$ cat src/rtl/control_unit_types_pkg.sv
// -----------------------------------------------------------------------------
// control_unit_types_pkg
// Shared types for the pipeline control logic.
//   pctrl_state_t : sequencing state of pipeline_ctrl (RUN, DWAIT, HALT)
//   pctrl_cause_t : which priority level is driving the latch controls
//   pctrl_ctrl_t  : bundle of PC enable plus the four latch enables/flushes
//   pctrl_decode  : maps a cause onto its latch control bundle
// -----------------------------------------------------------------------------
package control_unit_types_pkg;

  typedef enum logic [1:0] {
    RUN   = 2'd0,
    DWAIT = 2'd1,
    HALT  = 2'd2
  } pctrl_state_t;

  // Ordered highest priority first.
  typedef enum logic [2:0] {
    PRI_HALT    = 3'd0,
    PRI_DSTALL  = 3'd1,
    PRI_BRANCH  = 3'd2,
    PRI_LOADUSE = 3'd3,
    PRI_FETCH   = 3'd4,
    PRI_NONE    = 3'd5
  } pctrl_cause_t;

  typedef struct packed {
    logic pc_en;
    logic ifid_en;
    logic idex_en;
    logic exmm_en;
    logic mmwb_en;
    logic ifid_flush;
    logic idex_flush;
    logic exmm_flush;
    logic mmwb_flush;
  } pctrl_ctrl_t;

  function automatic pctrl_ctrl_t pctrl_decode(input pctrl_cause_t cause);
    pctrl_ctrl_t c;
    c = '0;
    case (cause)
      PRI_HALT: begin
        // Everything frozen; c stays all-zero.
      end
      PRI_DSTALL: begin
        // Front of the pipe holds; WB gets a bubble so the retiring
        // instruction is not written back twice.
        c.mmwb_en    = 1'b1;
        c.mmwb_flush = 1'b1;
      end
      PRI_BRANCH: begin
        // PC takes the target; the three younger wrong-path slots are squashed.
        c.pc_en      = 1'b1;
        c.ifid_en    = 1'b1;
        c.idex_en    = 1'b1;
        c.exmm_en    = 1'b1;
        c.mmwb_en    = 1'b1;
        c.ifid_flush = 1'b1;
        c.idex_flush = 1'b1;
        c.exmm_flush = 1'b1;
      end
      PRI_LOADUSE: begin
        // Hold PC and ID, push a bubble into EX behind the load.
        c.idex_en    = 1'b1;
        c.exmm_en    = 1'b1;
        c.mmwb_en    = 1'b1;
        c.idex_flush = 1'b1;
      end
      PRI_FETCH: begin
        // No instruction arrived: hold PC, feed a bubble into ID.
        c.ifid_en    = 1'b1;
        c.idex_en    = 1'b1;
        c.exmm_en    = 1'b1;
        c.mmwb_en    = 1'b1;
        c.ifid_flush = 1'b1;
      end
      default: begin
        c.pc_en   = 1'b1;
        c.ifid_en = 1'b1;
        c.idex_en = 1'b1;
        c.exmm_en = 1'b1;
        c.mmwb_en = 1'b1;
      end
    endcase
    return c;
  endfunction

endpackage

$ cat src/rtl/hazard_detect.sv
// -----------------------------------------------------------------------------
// hazard_detect
// Purely combinational load-use hazard detection between EX and ID.
// Ports:
//   idex_dREN    in  1  instruction in EX is a load
//   idex_rd      in  5  destination register of the EX instruction
//   ifid_rs      in  5  rs of the ID instruction
//   ifid_rt      in  5  rt of the ID instruction
//   ifid_rt_used in  1  ID instruction actually reads rt
//   lu_hazard    out 1  ID needs the load result before it is available
// -----------------------------------------------------------------------------
module hazard_detect (
  input  logic       idex_dREN,
  input  logic [4:0] idex_rd,
  input  logic [4:0] ifid_rs,
  input  logic [4:0] ifid_rt,
  input  logic       ifid_rt_used,
  output logic       lu_hazard
);

  logic rs_match;
  logic rt_match;

  assign rs_match = (idex_rd == ifid_rs);
  assign rt_match = ifid_rt_used & (idex_rd == ifid_rt);

  // r0 is hardwired to zero, so a load targeting it never creates a dependency.
  assign lu_hazard = idex_dREN & (idex_rd != 5'd0) & (rs_match | rt_match);

endmodule

$ cat src/rtl/pipeline_ctrl.sv
// -----------------------------------------------------------------------------
// pipeline_ctrl
// Hazard and sequencing controller for the five-stage pipeline. Produces the
// PC enable and the enable/flush pair of each inter-stage latch every cycle,
// latches processor halt and keeps saturating stall/flush counters.
// Parameters:
//   CNTW  width of the performance counters
// Ports:
//   CLK, nRST                 clock, asynchronous active-low reset
//   ihit, dhit                instruction / data cache handshakes
//   exmm_dREN, exmm_dWEN      load / store in MEM
//   exmm_branch_taken         branch in MEM resolved taken
//   mmwb_halt                 halt instruction in WB
//   idex_dREN, idex_rd        load in EX and its destination
//   ifid_rs, ifid_rt,
//   ifid_rt_used              source operands of the ID instruction
//   pc_en                     PC update enable (combinational)
//   *_en, *_flush             latch enables / synchronous clears (combinational)
//   halt                      processor halted (registered)
//   stall_cnt                 non-halted cycles with pc_en=0 (saturating)
//   flush_cnt                 taken-branch flush cycles (saturating)
// -----------------------------------------------------------------------------
module pipeline_ctrl
  import control_unit_types_pkg::*;
#(
  parameter int CNTW = 16
) (
  input  logic            CLK,
  input  logic            nRST,
  input  logic            ihit,
  input  logic            dhit,
  input  logic            exmm_dREN,
  input  logic            exmm_dWEN,
  input  logic            exmm_branch_taken,
  input  logic            mmwb_halt,
  input  logic            idex_dREN,
  input  logic [4:0]      idex_rd,
  input  logic [4:0]      ifid_rs,
  input  logic [4:0]      ifid_rt,
  input  logic            ifid_rt_used,
  output logic            pc_en,
  output logic            ifid_en,
  output logic            idex_en,
  output logic            exmm_en,
  output logic            mmwb_en,
  output logic            ifid_flush,
  output logic            idex_flush,
  output logic            exmm_flush,
  output logic            mmwb_flush,
  output logic            halt,
  output logic [CNTW-1:0] stall_cnt,
  output logic [CNTW-1:0] flush_cnt
);

  pctrl_state_t state_q;
  pctrl_cause_t cause;
  pctrl_ctrl_t  ctrl;
  logic         lu_hazard;
  logic         memreq;
  logic         dstall;

  hazard_detect u_hazard_detect (
    .idex_dREN    (idex_dREN),
    .idex_rd      (idex_rd),
    .ifid_rs      (ifid_rs),
    .ifid_rt      (ifid_rt),
    .ifid_rt_used (ifid_rt_used),
    .lu_hazard    (lu_hazard)
  );

  assign memreq = exmm_dREN | exmm_dWEN;
  // A hit in the same cycle the request appears completes it with no stall.
  assign dstall = memreq & ~dhit;

  // NOTE: every always_comb target gets a default before any branch so no
  // path leaves it unassigned and no latch is inferred.
  always_comb begin
    cause = PRI_NONE;
    if (state_q == HALT)        cause = PRI_HALT;
    else if (dstall)            cause = PRI_DSTALL;
    else if (exmm_branch_taken) cause = PRI_BRANCH;
    else if (lu_hazard)         cause = PRI_LOADUSE;
    else if (!ihit)             cause = PRI_FETCH;

    ctrl = pctrl_decode(cause);
    // Latches must not move while the core is held in reset.
    if (!nRST) ctrl = '0;
  end

  assign pc_en      = ctrl.pc_en;
  assign ifid_en    = ctrl.ifid_en;
  assign idex_en    = ctrl.idex_en;
  assign exmm_en    = ctrl.exmm_en;
  assign mmwb_en    = ctrl.mmwb_en;
  assign ifid_flush = ctrl.ifid_flush;
  assign idex_flush = ctrl.idex_flush;
  assign exmm_flush = ctrl.exmm_flush;
  assign mmwb_flush = ctrl.mmwb_flush;

  // NOTE: sequential state uses non-blocking assignments so every register
  // samples the pre-edge values regardless of statement order.
  always_ff @(posedge CLK or negedge nRST) begin
    if (!nRST) begin
      state_q   <= RUN;
      halt      <= 1'b0;
      stall_cnt <= '0;
      flush_cnt <= '0;
    end else begin
      // A halt whose WB slot is being bubbled this cycle is not retired yet.
      if (state_q != HALT && mmwb_halt && !ctrl.mmwb_flush) begin
        state_q <= HALT;
        halt    <= 1'b1;
      end else begin
        case (state_q)
          RUN:     if (dstall) state_q <= DWAIT;
          DWAIT:   if (dhit)   state_q <= RUN;
          default: state_q <= state_q;
        endcase
      end

      if (state_q != HALT && !ctrl.pc_en && stall_cnt != '1)
        stall_cnt <= stall_cnt + CNTW'(1);

      if (cause == PRI_BRANCH && flush_cnt != '1)
        flush_cnt <= flush_cnt + CNTW'(1);
    end
  end

endmodule

$ cat config.mk
export PLATFORM = ihp-sg13g2
export DESIGN_NAME = pipeline_ctrl
export DESIGN_NICKNAME = d
export VERILOG_FILES = /design/src/rtl/control_unit_types_pkg.sv /design/src/rtl/hazard_detect.sv /design/src/rtl/pipeline_ctrl.sv
export SDC_FILE = /design/constraint.sdc
export NUM_CORES = 1
export LEC_CHECK = 0
export BUFFER_PORTS_ARGS = -buffer_cell sg13g2_buf_4
export CAP_MARGIN = 15
export CORE_ASPECT_RATIO = 0.7
export CORE_MARGIN = 24
export CORE_UTILIZATION = 55
export CTS_BUF_LIST = sg13g2_buf_16
export DETAILED_ROUTE_END_ITERATION = 8
export GPL_ROUTABILITY_DRIVEN = 1
export PLACE_DENSITY = 0.87
export SYNTH_ARGS = -nofsm -noshare
export SYNTH_HDL_FRONTEND = slang
export SYNTH_SLANG_ARGS = --single-unit
$ cat constraint.sdc
create_clock -name CLK -period 3.5 [get_ports CLK]
set_clock_uncertainty 0.2 [all_clocks]
set_input_delay 0.35 -clock CLK [delete_from_list [all_inputs] [get_ports CLK]]
set_output_delay 0.35 -clock CLK [all_outputs]
set_load 0.02 [all_outputs]
== After elaboration in Yosys (flattened, before gate mapping) ==
Index checks and enable logic that the tools add are counted.

* Output and inout port bits: 42
* Bits in registers: 35
* Logic and storage cells: 61

* Mux-type cells: 18
* Equality and inequality tests: 13
* Bitwise operators: 7
* Reductions and logical operators: 17
* Add/subtract/negate cells: 2

{| class="wikitable"
|+ Operators with widths
! operator !! count
|-
| $add 16x1->16 const B || 2
|-
| $ne 16x16->1 const B || 2
|-
| $mux 3 || 4
|-
| $eq 5x5->1 || 2
|-
| $mux 9 || 1
|-
| $mux 1 || 8
|-
| $mux 2 || 4
|-
| $eq 3x2->1 const B || 2
|-
| $ne 3x3->1 const B || 2
|-
| $reduce_or 2->1 || 3
|-
| $logic_and 1x1->1 || 5
|-
| $reduce_bool 5->1 || 1
|-
| $and 1x1->1 || 4
|-
| $pmux 2 s2 || 1
|-
| $reduce_or 4->1 || 1
|-
| $eq 3x1->1 const B || 1
|-
| $eq 3x3->1 const B || 1
|-
| $logic_not 3->1 || 1
|-
| $reduce_and 3->1 || 1
|-
| $reduce_bool 3->1 || 1
|-
| $reduce_or 3->1 || 1
|-
| $eq 2x1->1 const B || 1
|-
| $eq 2x2->1 const B || 1
|-
| $logic_not 1->1 || 2
|-
| other kinds (4) || 5
|}

== Logic depth before layout (Yosys ltp) ==
Gate-level depths: netlist of run 1.

* Depth after elaboration: 16
* Mapped depth: 8
* Depth with buffers taken out: 7

== Hierarchy ==
A second synthesis of run 1 with hierarchy kept.

* Cells, all modules: 191
* Area total of the unflattened synthesis: 3,338.5 µm²

{| class="wikitable"
|+ By module, submodules not included
! module !! area each (µm²) !! instances !! sequential area each (µm²) !! cells each
|-
| pipeline_ctrl || 3,109.9 || 1 || 1,714.6 || 174
|-
| hazard_detect || 228.6 || 1 || 0.0 || 17
|}

== Least setup slack after synthesis of run 1 ==
OpenSTA, ideal clock, no wires.

* Path kind: in2out
* Start: input exmm_dREN
* End: output pc_en
* Arrival: 1.317 ns
* Buffers on the path: 0
* Slack: 1.633 ns
* Cell stages on the path: 4
* Cell sequence: or2_1 > a221oi_1 > and2_1 > nor2b_1

* Word-level cells in the longest chain between the ends: 8

{| class="wikitable"
|+ RTL lines
! item !! RTL line !! RTL
|-
| start, declared || pipeline_ctrl.sv:32 || <nowiki>input logic exmm_dREN,</nowiki>
|-
| $or 1x1->1 * || pipeline_ctrl.sv:71 || <nowiki>assign memreq = exmm_dREN | exmm_dWEN;</nowiki>
|-
| $and 1x1->1 * || pipeline_ctrl.sv:73 || <nowiki>assign dstall = memreq & ~dhit;</nowiki>
|-
| $mux 3 * || pipeline_ctrl.sv:80 || <nowiki>else if (dstall) cause = PRI_DSTALL;</nowiki>
|-
| $mux 3 * || pipeline_ctrl.sv:79 || <nowiki>if (state_q == HALT) cause = PRI_HALT;</nowiki>
|-
| $eq 3x3->1, or another cell as far along || control_unit_types_pkg.sv:42 || <nowiki>case (cause)</nowiki>
|-
| $reduce_or 4->1 (no line) * || -- ||
|-
| $mux 1 * || control_unit_types_pkg.sv:42 ||
|-
| $mux 9 * || pipeline_ctrl.sv:87 || <nowiki>if (!nRST) ctrl = '0;</nowiki>
|-
| end, declared || pipeline_ctrl.sv:41 || <nowiki>output logic pc_en,</nowiki>
|}

Every way passes the cells marked *; elsewhere a longest branch is shown, timed or not.

== Final worst setup path of run 1 ==
Same ends and word-level chain as after synthesis.

==> results of run 1 <==
worst max-delay path, stage by stage:
cell and delay, ns:
buf_4 0.06, or2_1 0.14, a221oi_1 0.35, and2_1 0.18, nor2b_1 0.11, buf_4 0.11
flip-flops by register name, summed over array words and instances (netlist names):
| name | flops |
|---|---|
| stall_cnt | 16 |
| flush_cnt | 16 |
| halt | 1 |
| state_q | 2 |
final timing paths:
| check | startpoint | to | cells after the start |
|---|---|---|---|
| max | exmm_dREN | pc_en | 6 |
| min | stall_cnt[12] | stall_cnt[12] | 1 |
| max reg2reg | flush_cnt[0] | flush_cnt[11] | 7 |
| min reg2reg | stall_cnt[12] | stall_cnt[12] | 1 |
| max in group asynchronous | nRST | flush_cnt[3] | 4 |
| min in group asynchronous | nRST | flush_cnt[9] | 1 |
per-layer routing:
metal	vias to the layer above	part of all wire (%)	routed length, um	GRT usage, %
Metal5	-	0	0	0
Metal4	0	3.3	246	0.417
Metal3	33	40	2980	9.76
Metal2	704	56	4170	17.6
Metal1	807	-	-	-
per-stage QoR:
stage	setup WS [ns]	hold slack (ns)	cell area [um^2]	instances	util [%]
after floorplan	1.63	0.107	3280	180	-
after global placement	1.56	0.0764	4260	250	76.5
after detailed placement	1.52	0.0872	4260	250	76.5
after CTS	1.65	0.0924	4700	264	84.3
after global routing	1.55	0.111	4700	264	84.3
final	1.64	0.0907	4700	264	84.3
cell usage in the layout, fill, tap and decap left out, types with 2 or more instances in the layout:
cell type / count
mux2_1: 2
or4_1: 2
nor2_1: 12
or3_1: 2
buf_4: 66
nand3_1: 12
dfrbpq_1: 35
a221oi_1: 3
inv_1: 15
and3_1: 2
buf_16: 9
nand4_1: 6
nand2b_1: 3
nor2b_1: 3
and2_1: 9
nor3_1: 4
xor2_1: 12
or2_1: 3
nand2_1: 15
xnor2_1: 25
a21o_1: 2
and4_1: 6
o21ai_1: 5
buf_1: 6
a21oi_1: 2
power by group through the flow:
| stage | Sequential (uW) | Clock [uW] | Combinational (uW) |
|---|---|---|---|
| global route | 601 | 540 | 102 |
| floorplan | 611 | 0 | 19.9 |
| global placement | 601 | 0 | 94.9 |
| detailed placement | 602 | 0 | 96.6 |
| finish | 598 | 516 | 95.8 |
| CTS | 598 | 521 | 97.0 |
kinds of logic after synthesis:
group | synth area share (%)
DFF | 52.2
muxes | 1.11
and+or+nand+nor | 23.6
buffers and inverters | 2.32
xor gates and xnor gates | 16.4
AOI/OAI and AO/OA | 4.37
cell type report:
type	instances	area [um^2]
fill	181	876
multi-input combinational	133	1490
inverter	10	54.4
timing repair buffer	72	1000
sequential	35	1710
clock buffer	9	408
clock inverter	5	27.2
==> reports/metrics.yaml, run 1 <==
cells_and_area:
  diodes: 0
  drive_above_1_share_pct: 29.2
  area_growth_pct: 43.1
  nets: 286
clock_tree:
  cts_buffers: 9
  cts_setup_buffers: 0
  htree_levels: 3
  cts_root_buf: "buf_16"
  cts.path.max_buffers: 2
  tritoncts: "built"
  clock_latency_ns: 0.16
  path_clk_slew_ns: 0.02
  ctsResizeCount: 0
  cts_sinks: 35
  ctsHoldBuffers: 0
timing:
  final_hold_viol_count: 0
  rsz0062_at_grt: "false"
  drv_fanout: 0
  drv_slew: 0
  worst_pin_slew_ns: 0.398
  period_share_pct: 53.1
  period_needed_ns: 1.86
  max_freq_mhz: 538
  setup_viol: 0
  maxSlewHeadroom_pct: 84.1
  setup_tns_ns: 0
routing:
  vias: 1544
  drt_iter0_markers: 84
  avgRoutedWirePerCell_um: 28.0
  vias_per_cell: 5.85
  routed_wirelength_mm: 7.39
  drc: 0
  postRouteAntennaNets: 0
  dr.pass1.iters: 4
die:
  dieWidth_um: 140
  dieArea_mm2: 0.0158
  core_area_mm2: 0.00557
  ios: 67
  die_h_um: 113
  num_tap_cells: 0
  placementRows: 16
  initial_utilization_pct: 58.9
global_route:
  grtUsageTotal_pct: 6.68
  grt_pass1_vias: 1602
  grt_max_degree: 9
  antenna_found_initial: 0
  grt-ovfl-total: 0
  grt_pass1_wl_mm: 11.1
worst_setup_path:
  crit_type: "in2out"
  path_max_fanout: 6
  cp.required_ns: 2.95
  rrSetupSlack_ns: 1.69
  start_kind: "input pin"
  critPathArrivalTime_ns: 1.31
  cp-end-kind: "output pin"
synth:
  postSynthAreaPerCell_um2: 18.2
  yosysTopAreaCell: "dfrbpq_1"
  synth_warnings: 1
  ys_ff_latch: 35
  synthCells: 180
  synth-main-ff-cell: "dfrbpq_1"
  synthTopCellsByCount: "dfrbpq_1, xnor2_1, nand2_1"
  synth.distinct_cells: 27
  synth.most_common_cell: "dfrbpq_1"
  syn_area_mm2: 0.00328
  synthesis.nets: 205
  yosysSeqAreaShare_pct: 52.2
  synth_top_area_share_pct: 52.2
  netlist_top_cells_area: "dfrbpq_1, xnor2_1, xor2_1"
job:
  cap_viol_max_count: 0
run_status:
  outcome: "finished clean"
power_and_ir_drop:
  power.share.clock_pct: 42.7
  internal_power_uw: 1000
  p_total_uw: 1210
  power.share.switching_pct: 17.0
  p_per_area_mw_per_mm2: 258
  combPwrFrac_pct: 7.9
  peakVddDrop_mv: 3.06
  seq_power_share_pct: 49.4
  power.static_leakage_uw: 0.104
  p_switching_uw: 206
place:
  numPortBuffers: 66
  gp_congestion: 0.504
  place_hpwl_mm: 5.83
worst_hold_path:
  min_path_type: "reg2reg"
(Power assumes the default switching activity.)
==> inputs of run 2 (changes only) <==
--- a/config.mk
+++ b/config.mk
@@ -9,11 +9,11 @@
 export CAP_MARGIN = 15
 export CORE_ASPECT_RATIO = 0.7
 export CORE_MARGIN = 24
-export CORE_UTILIZATION = 55
+export CORE_UTILIZATION = 51
 export CTS_BUF_LIST = sg13g2_buf_16
 export DETAILED_ROUTE_END_ITERATION = 8
 export GPL_ROUTABILITY_DRIVEN = 1
-export PLACE_DENSITY = 0.87
+export PLACE_DENSITY = 0.81
 export SYNTH_ARGS = -nofsm -noshare
 export SYNTH_HDL_FRONTEND = slang
 export SYNTH_SLANG_ARGS = --single-unit
==> constraint.sdc (replaced) <==
create_clock -name CLK -period 1.9 [get_ports CLK]
set_clock_uncertainty 0.2 [all_clocks]
set_input_delay 0.19 -clock CLK [delete_from_list [all_inputs] [get_ports CLK]]
set_output_delay 0.19 -clock CLK [all_outputs]
set_load 0.02 [all_outputs]
==> reports/metrics.yaml, run 2 (synthesis results as in run 1) <==
run_status:
  outcome: "finished clean"  # unchanged
routing:
  vias_per_cell: 5.65  # was 5.85
  routed_wirelength_mm: 7.27  # was 7.39 mm
  dr.pass1.iters: 4  # unchanged
  vias: 1508  # was 1544
  postRouteAntennaNets: 0  # unchanged
  avgRoutedWirePerCell_um: 27.2  # was 28.0 um
  drt_iter0_markers: 46  # was 84
  drc: 0  # unchanged
cells_and_area:
  area_growth_pct: 43.8  # was 43.1%
  stdcell_count: 267  # was 264
  nets: 289  # was 286
  mostFrequentLayoutCells: "buf_4, dfrbpq_1, xnor2_1"  # unchanged
  fill_cells: 255  # was 181
  layout_commonest_cell: "buf_4"  # unchanged
  final_area_mm2: 0.00472  # was 0.00470 mm^2
  diodes: 0  # unchanged
  top_regs: "flush_cnt x16, stall_cnt x16, state_q x2"  # unchanged
  drive_above_1_share_pct: 28.8  # was 29.2%
worst_hold_path:
  min_path_type: "in2reg"  # was reg2reg
global_route:
  grt_max_degree: 9  # unchanged
  antenna_found_initial: 0  # unchanged
  grt_pass1_wl_mm: 11.5  # was 11.1 mm
  grt_pass1_vias: 1687  # was 1602
  grtUsageTotal_pct: 6.58  # was 6.68%
  grt-ovfl-total: 0  # unchanged
timing:
  maxSlewHeadroom_pct: 87.2  # was 84.1%
  setup_viol: 0  # unchanged
  drv_slew: 0  # unchanged
  rsz0062_at_grt: "false"  # unchanged
  final_hold_viol_count: 0  # unchanged
  setup_tns_ns: 0  # unchanged
  max_freq_mhz: 591
  worst_pin_slew_ns: 0.321  # was 0.398 ns
  period_needed_ns: 1.69
  period_share_pct: 89.1
  drv_fanout: 0  # unchanged
die:
  dieArea_mm2: 0.0166  # was 0.0158 mm^2
  die_h_um: 115  # was 113 um
  num_tap_cells: 0  # unchanged
  core_area_mm2: 0.00614  # was 0.00557 mm^2
  placementRows: 17  # was 16
  ios: 67  # unchanged
  initial_utilization_pct: 53.5  # was 58.9%
  dieWidth_um: 144  # was 140 um
place:
  place_hpwl_mm: 6.01  # was 5.83 mm
  numPortBuffers: 66  # unchanged
  place_area_mm2: 0.00428  # was 0.00426 mm^2
  gp_congestion: 0.535  # was 0.504
  dp_cells: 253  # was 250
clock_tree:
  ctsHoldBuffers: 0  # unchanged
  cts_sinks: 35  # unchanged
  path_clk_slew_ns: 0.02  # about the same
  cts_setup_buffers: 0  # unchanged
  tritoncts: "built"  # unchanged
  cts_buffers: 9  # unchanged
  htree_levels: 3  # unchanged
  cts_root_buf: "buf_16"  # unchanged
  clock_latency_ns: 0.16  # about the same
  ctsResizeCount: 0  # unchanged
  cts.path.max_buffers: 2  # unchanged
worst_setup_path:
  crit_type: "reg2reg"  # was in2out
  critPathArrivalTime_ns: 1.54  # was 1.31 ns
  cp-end-kind: "flip-flop"  # was output pin
  cp.required_ns: 1.74  # was 2.95 ns
  path_max_fanout: 7  # was 6
  start_kind: "flip-flop"  # was input pin
power_and_ir_drop:
  peakVddDrop_mv: 8.78  # was 3.06 mV
  power.static_leakage_uw: 0.132  # was 0.104 uW
  p_per_area_mw_per_mm2: 475  # was 258 mW/mm^2
job:
  cap_viol_max_count: 0  # unchanged
[run 2: path summary, 6_finish.rpt]
kind,startpoint,endpoint,slack (ns),depth (start not counted)
worst max register to register,stall_cnt[1],stall_cnt[12],0.21,7
worst max-delay path,stall_cnt[1],stall_cnt[12],0.21,7
worst min register to register,stall_cnt[12],stall_cnt[12],0.09,1
worst min-delay path,dhit,state_q[0],0.01,2
max in group asynchronous,nRST,stall_cnt[7],0.94,3
min in group asynchronous,nRST,flush_cnt[0],0.03,1
[run 2: metal layers]
| layer | wire [um] | vias to the layer above | part of all wire (%) | GRT usage, % |
|---|---|---|---|---|
| Metal1 | - | 814 | - | - |
| Metal2 | 4150 | 684 | 57 | 16.8 |
| Metal3 | 3080 | 10 | 42 | 10.3 |
| Metal4 | 34 | 0 | 0.47 | 0 |
| Metal5 | 0 | - | 0 | 0 |
[run 2: critical path, cell delays in order, from the launching register on]
cell	delay (ns)
dfrbpq_1	0.24
and4_1	0.21
and2_1	0.11
nand2_1	0.07
or4_1	0.16
o21ai_1	0.27
nand4_1	0.19
xnor2_1	0.11
[run 2: through the flow]
stage | hold WS, ns | setup slack [ns] | power (uW) | util (%)
2_1_floorplan | 0.0741 | 0.233 | 1160 | -
3_3_place_gp | 0.0839 | 0.167 | 1290 | 69.8
3_5_place_dp | 0.0892 | 0.0976 | 1290 | 69.8
4_1_cts | 0.00792 | 0.209 | 2250 | 76.9
5_1_grt | 0.0130 | 0.0805 | 2300 | 76.9
6_report | 0.0130 | 0.207 | 2240 | 76.9
[run 2: report_power, final]
group / total [uW] / internal (uW) / switching (uW)
Clock: 954 / 694 / 260
Combinational: 185 / 99.8 / 84.7
Sequential: 1100 / 1060 / 42.8
[run 2: layout make-up]
| class | instances | area, um^2 | area share, % |
|---|---|---|---|
| sequential | 35 | 1710 | 36.3 |
| multi-input combinational | 133 | 1490 | 31.6 |
| timing repair buffer | 75 | 1020 | 21.7 |
| clock buffer | 9 | 408 | 8.65 |
| inverter | 10 | 54.4 | 1.15 |
| clock inverter | 5 | 27.2 | 0.577 |
==> inputs of run 3 (changes only) <==
--- a/config.mk
+++ b/config.mk
@@ -5,11 +5,12 @@
 export SDC_FILE = /design/constraint.sdc
 export NUM_CORES = 1
 export LEC_CHECK = 0
+export ABC_AREA = 1
 export BUFFER_PORTS_ARGS = -buffer_cell sg13g2_buf_4
 export CAP_MARGIN = 15
 export CORE_ASPECT_RATIO = 0.7
 export CORE_MARGIN = 24
-export CORE_UTILIZATION = 51
+export CORE_UTILIZATION = 53
 export CTS_BUF_LIST = sg13g2_buf_16
 export DETAILED_ROUTE_END_ITERATION = 8
 export GPL_ROUTABILITY_DRIVEN = 1
==> reports/metrics.yaml, run 3 <==
run_status:
  outcome: "finished clean"  # unchanged
global_route:
  grtUsageTotal_pct: 7.14  # was 6.58%
  grt_pass1_vias: 2115  # was 1687
  grt_pass1_wl_mm: 14.1  # was 11.5 mm
  grt_max_degree: 9  # unchanged
  antenna_found_initial: 0  # unchanged
  grt-ovfl-total: 0  # unchanged
synth:
  syn_area_mm2: 0.00387  # was 0.00328 mm^2
  ys_ff_latch: 35  # unchanged
  synth_warnings: 1  # unchanged
  netlist_top_cells_area: "dfrbpq_1, nand2_1, xnor2_1"  # was dfrbpq_1, xnor2_1, xor2_1
  yosysSeqAreaShare_pct: 44.3  # was 52.2%
  synth-main-ff-cell: "dfrbpq_1"  # unchanged
  synth.distinct_cells: 26  # was 27
  synthesis.nets: 307  # was 205
  synthTopCellsByCount: "nand2_1, dfrbpq_1, inv_1, nand3_1, nor2_1"  # was dfrbpq_1, xnor2_1, nand2_1
  postSynthAreaPerCell_um2: 13.7  # was 18.2 um^2
  yosysTopAreaCell: "dfrbpq_1"  # unchanged
  synthCells: 282  # was 180
  synth.most_common_cell: "nand2_1"  # was dfrbpq_1
  synth_top_area_share_pct: 44.3  # was 52.2%
clock_tree:
  cts_sinks: 35  # unchanged
  htree_levels: 3  # unchanged
  tritoncts: "built"  # unchanged
  cts_root_buf: "buf_16"  # unchanged
  clock_latency_ns: 0.16  # about the same
  path_clk_slew_ns: 0.02  # about the same
  cts_buffers: 9  # unchanged
  cts.path.max_buffers: 2  # unchanged
cells_and_area:
  nets: 416  # was 289
  finish.utilization_pct: 79.6  # was 76.9%
  area_growth_pct: 42.4  # was 43.8%
  layout_commonest_cell: "nand2_1"  # was buf_4
  final_area_mm2: 0.00551  # was 0.00472 mm^2
  mostFrequentLayoutCells: "nand2_1, buf_4, inv_1"  # was buf_4, dfrbpq_1, xnor2_1
  drive_above_1_share_pct: 24.9  # was 28.8%
  top_regs: "flush_cnt x16, stall_cnt x16, state_q x2"  # unchanged
  diodes: 0  # unchanged
timing:
  setup_viol: 0  # unchanged
  drv_slew: 0  # unchanged
  final_hold_viol_count: 0  # unchanged
  maxSlewHeadroom_pct: 90.0  # was 87.2%
  period_needed_ns: 1.84  # was 1.69 ns
  period_share_pct: 96.7  # was 89.1%
  drv_fanout: 0  # unchanged
  max_freq_mhz: 544  # was 591 MHz
  layout_setup_ws_ns: 0.0623  # was 0.207 ns
  worst_pin_slew_ns: 0.250  # was 0.321 ns
place:
  pre_cts_slack_ns: 0.000958  # was 0.0976 ns
  place_hpwl_mm: 7.18  # was 6.01 mm
  gp_congestion: 0.498  # was 0.535
  place_area_mm2: 0.00494  # was 0.00428 mm^2
  numPortBuffers: 66  # unchanged
die:
  num_tap_cells: 0  # unchanged
  core_area_mm2: 0.00692  # was 0.00614 mm^2
  dieWidth_um: 150  # was 144 um
  dieArea_mm2: 0.0179  # was 0.0166 mm^2
  placementRows: 18  # was 17
  initial_utilization_pct: 55.9  # was 53.5%
  die_h_um: 119  # was 115 um
  ios: 67  # unchanged
worst_setup_path:
  path_max_fanout: 4  # was 7
  path_buf_inv: 1  # was 0
  slowest_delay_ns: 0.21  # was 0.27 ns
  cp-end-kind: "flip-flop"  # unchanged
  cp_top_family: "simple AND/OR/NAND/NOR gates"  # unchanged
  cp.required_ns: 1.74  # about the same
  cp_slowest_cell: "dfrbpq_2"  # was o21ai_1
  crit_path_cell_trace: "nand2_2, nor2b_2, nand2_2, nor2b_2, nand3_1, nor3_2, nand4_1, nor2b_2, nand3_1, nand2_2, buf_2, nand2_1, nand2_1"  # was and4_1, and2_1, nand2_1, or4_1, o21ai_1, nand4_1, xnor2_1
  crit_type: "reg2reg"  # unchanged
  critPathArrivalTime_ns: 1.67  # was 1.54 ns
  start_kind: "flip-flop"  # unchanged
power_and_ir_drop:
  p_total_uw: 2060  # was 2240 uW
  p_per_area_mw_per_mm2: 374  # was 475 mW/mm^2
  seq_power_share_pct: 48.9  # was 49.1%
  internal_power_uw: 1750  # was 1850 uW
  peakVddDrop_mv: 4.88  # was 8.78 mV
  power.share.switching_pct: 15.0  # was 17.3%
  p_switching_uw: 309  # was 387 uW
  power.share.clock_pct: 46.2  # was 42.6%
  power.static_leakage_uw: 0.134  # was 0.132 uW
  combPwrFrac_pct: 5.0  # was 8.2%
routing:
  wl_metal3_mm: 4.08  # was 3.08 mm
  vias_per_cell: 5.43  # was 5.65
  routed_wirelength_mm: 9.38  # was 7.27 mm
  metal2_length_mm: 5.03  # was 4.15 mm
  avgRoutedWirePerCell_um: 23.8  # was 27.2 um
  drt_iter0_markers: 89  # was 46
  drc: 0  # unchanged
  vias: 2139  # was 1508
  postRouteAntennaNets: 0  # unchanged
  dr.pass1.iters: 4  # unchanged
  wl_metal4_um: 261  # was 34 um
job:
  cap_viol_max_count: 0  # unchanged
worst_hold_path:
  min_path_type: "in2async"  # was in2reg
## run 3: changes by cell type after synthesis, moves of 4 or more
cell / previous run / this run
nand2_1: 15 / 94
nand3_1: 12 / 24
and2_1: 9 / 1
and4_1: 6 / 0
inv_1: 10 / 35
a21oi_1: 2 / 11
nor2_1: 12 / 18
nand2_2: 0 / 4
xnor2_1: 25 / 16
## run 3: area by class of cell
type                       count  area (um^2)
clock inverter                 5         27.2
inverter                      35          191
fill                         305         1420
multi-input combinational    206         1890
clock buffer                   9          408
timing repair buffer         104         1280
sequential                    35         1720
## run 3: cells by family after synthesis
family,count (synthesis),share of synthesized area [%]
and+or+nand+nor,164,34.9
buffers and inverters,41,7.13
DFF,35,44.3
xor gates and xnor gates,26,9.76
AOI/OAI and AO/OA,16,3.85
## run 3: per-stage QoR
| stage | hold slack [ns] | cells | TNS (ns) |
|---|---|---|---|
| 2_1_floorplan | 0.0793 | 282 | 0 |
| 3_3_place_gp | 0.0802 | 365 | 0 |
| 3_5_place_dp | 0.0957 | 365 | 0 |
| 4_1_cts | 0.0242 | 381 | 0 |
| 5_1_grt | 0.0247 | 394 | -0.208 |
| 6_report | 0.0309 | 394 | 0 |
## run 3: power groups by stage
stage | clock [uW] | sequential (uW) | combinational [uW]
after floorplan | 0 | 1020 | 27.0
after global placement | 0 | 1010 | 100
after detailed placement | 0 | 1010 | 102
after CTS | 963 | 1010 | 103
after global routing | 993 | 1010 | 111
final | 950 | 1010 | 102
## run 3: worst paths after layout
path	endpoint	depth (start not counted)	slack, ns	startpoint
setup / recovery	flush_cnt[11]	13	0.06	flush_cnt[1]
hold / removal	stall_cnt[3]	1	0.03	nRST
setup reg to reg	flush_cnt[11]	13	0.06	flush_cnt[1]
hold reg to reg	stall_cnt[15]	1	0.10	stall_cnt[15]
max in group asynchronous	flush_cnt[11]	3	0.96	nRST
min in group CLK	state_q[1]	3	0.05	mmwb_halt
## run 3: timing repair
action | CTS | global route
setup endpoints to repair | 5 | 26
pin swaps | 0 | 7
hold buffers | 0 | 0
resized for setup | 0 | 8
setup buffers | 2 | 14
## run 3: metal layers
metal   global-route usage [%]  part of all wire, %  vias to the layer above
Metal3                    11.3                   44                       47
Metal1                       -                    -                     1124
Metal5                       0                    0                        -
Metal2                    18.0                   54                      968
Metal4                  0.0774                  2.8                        0
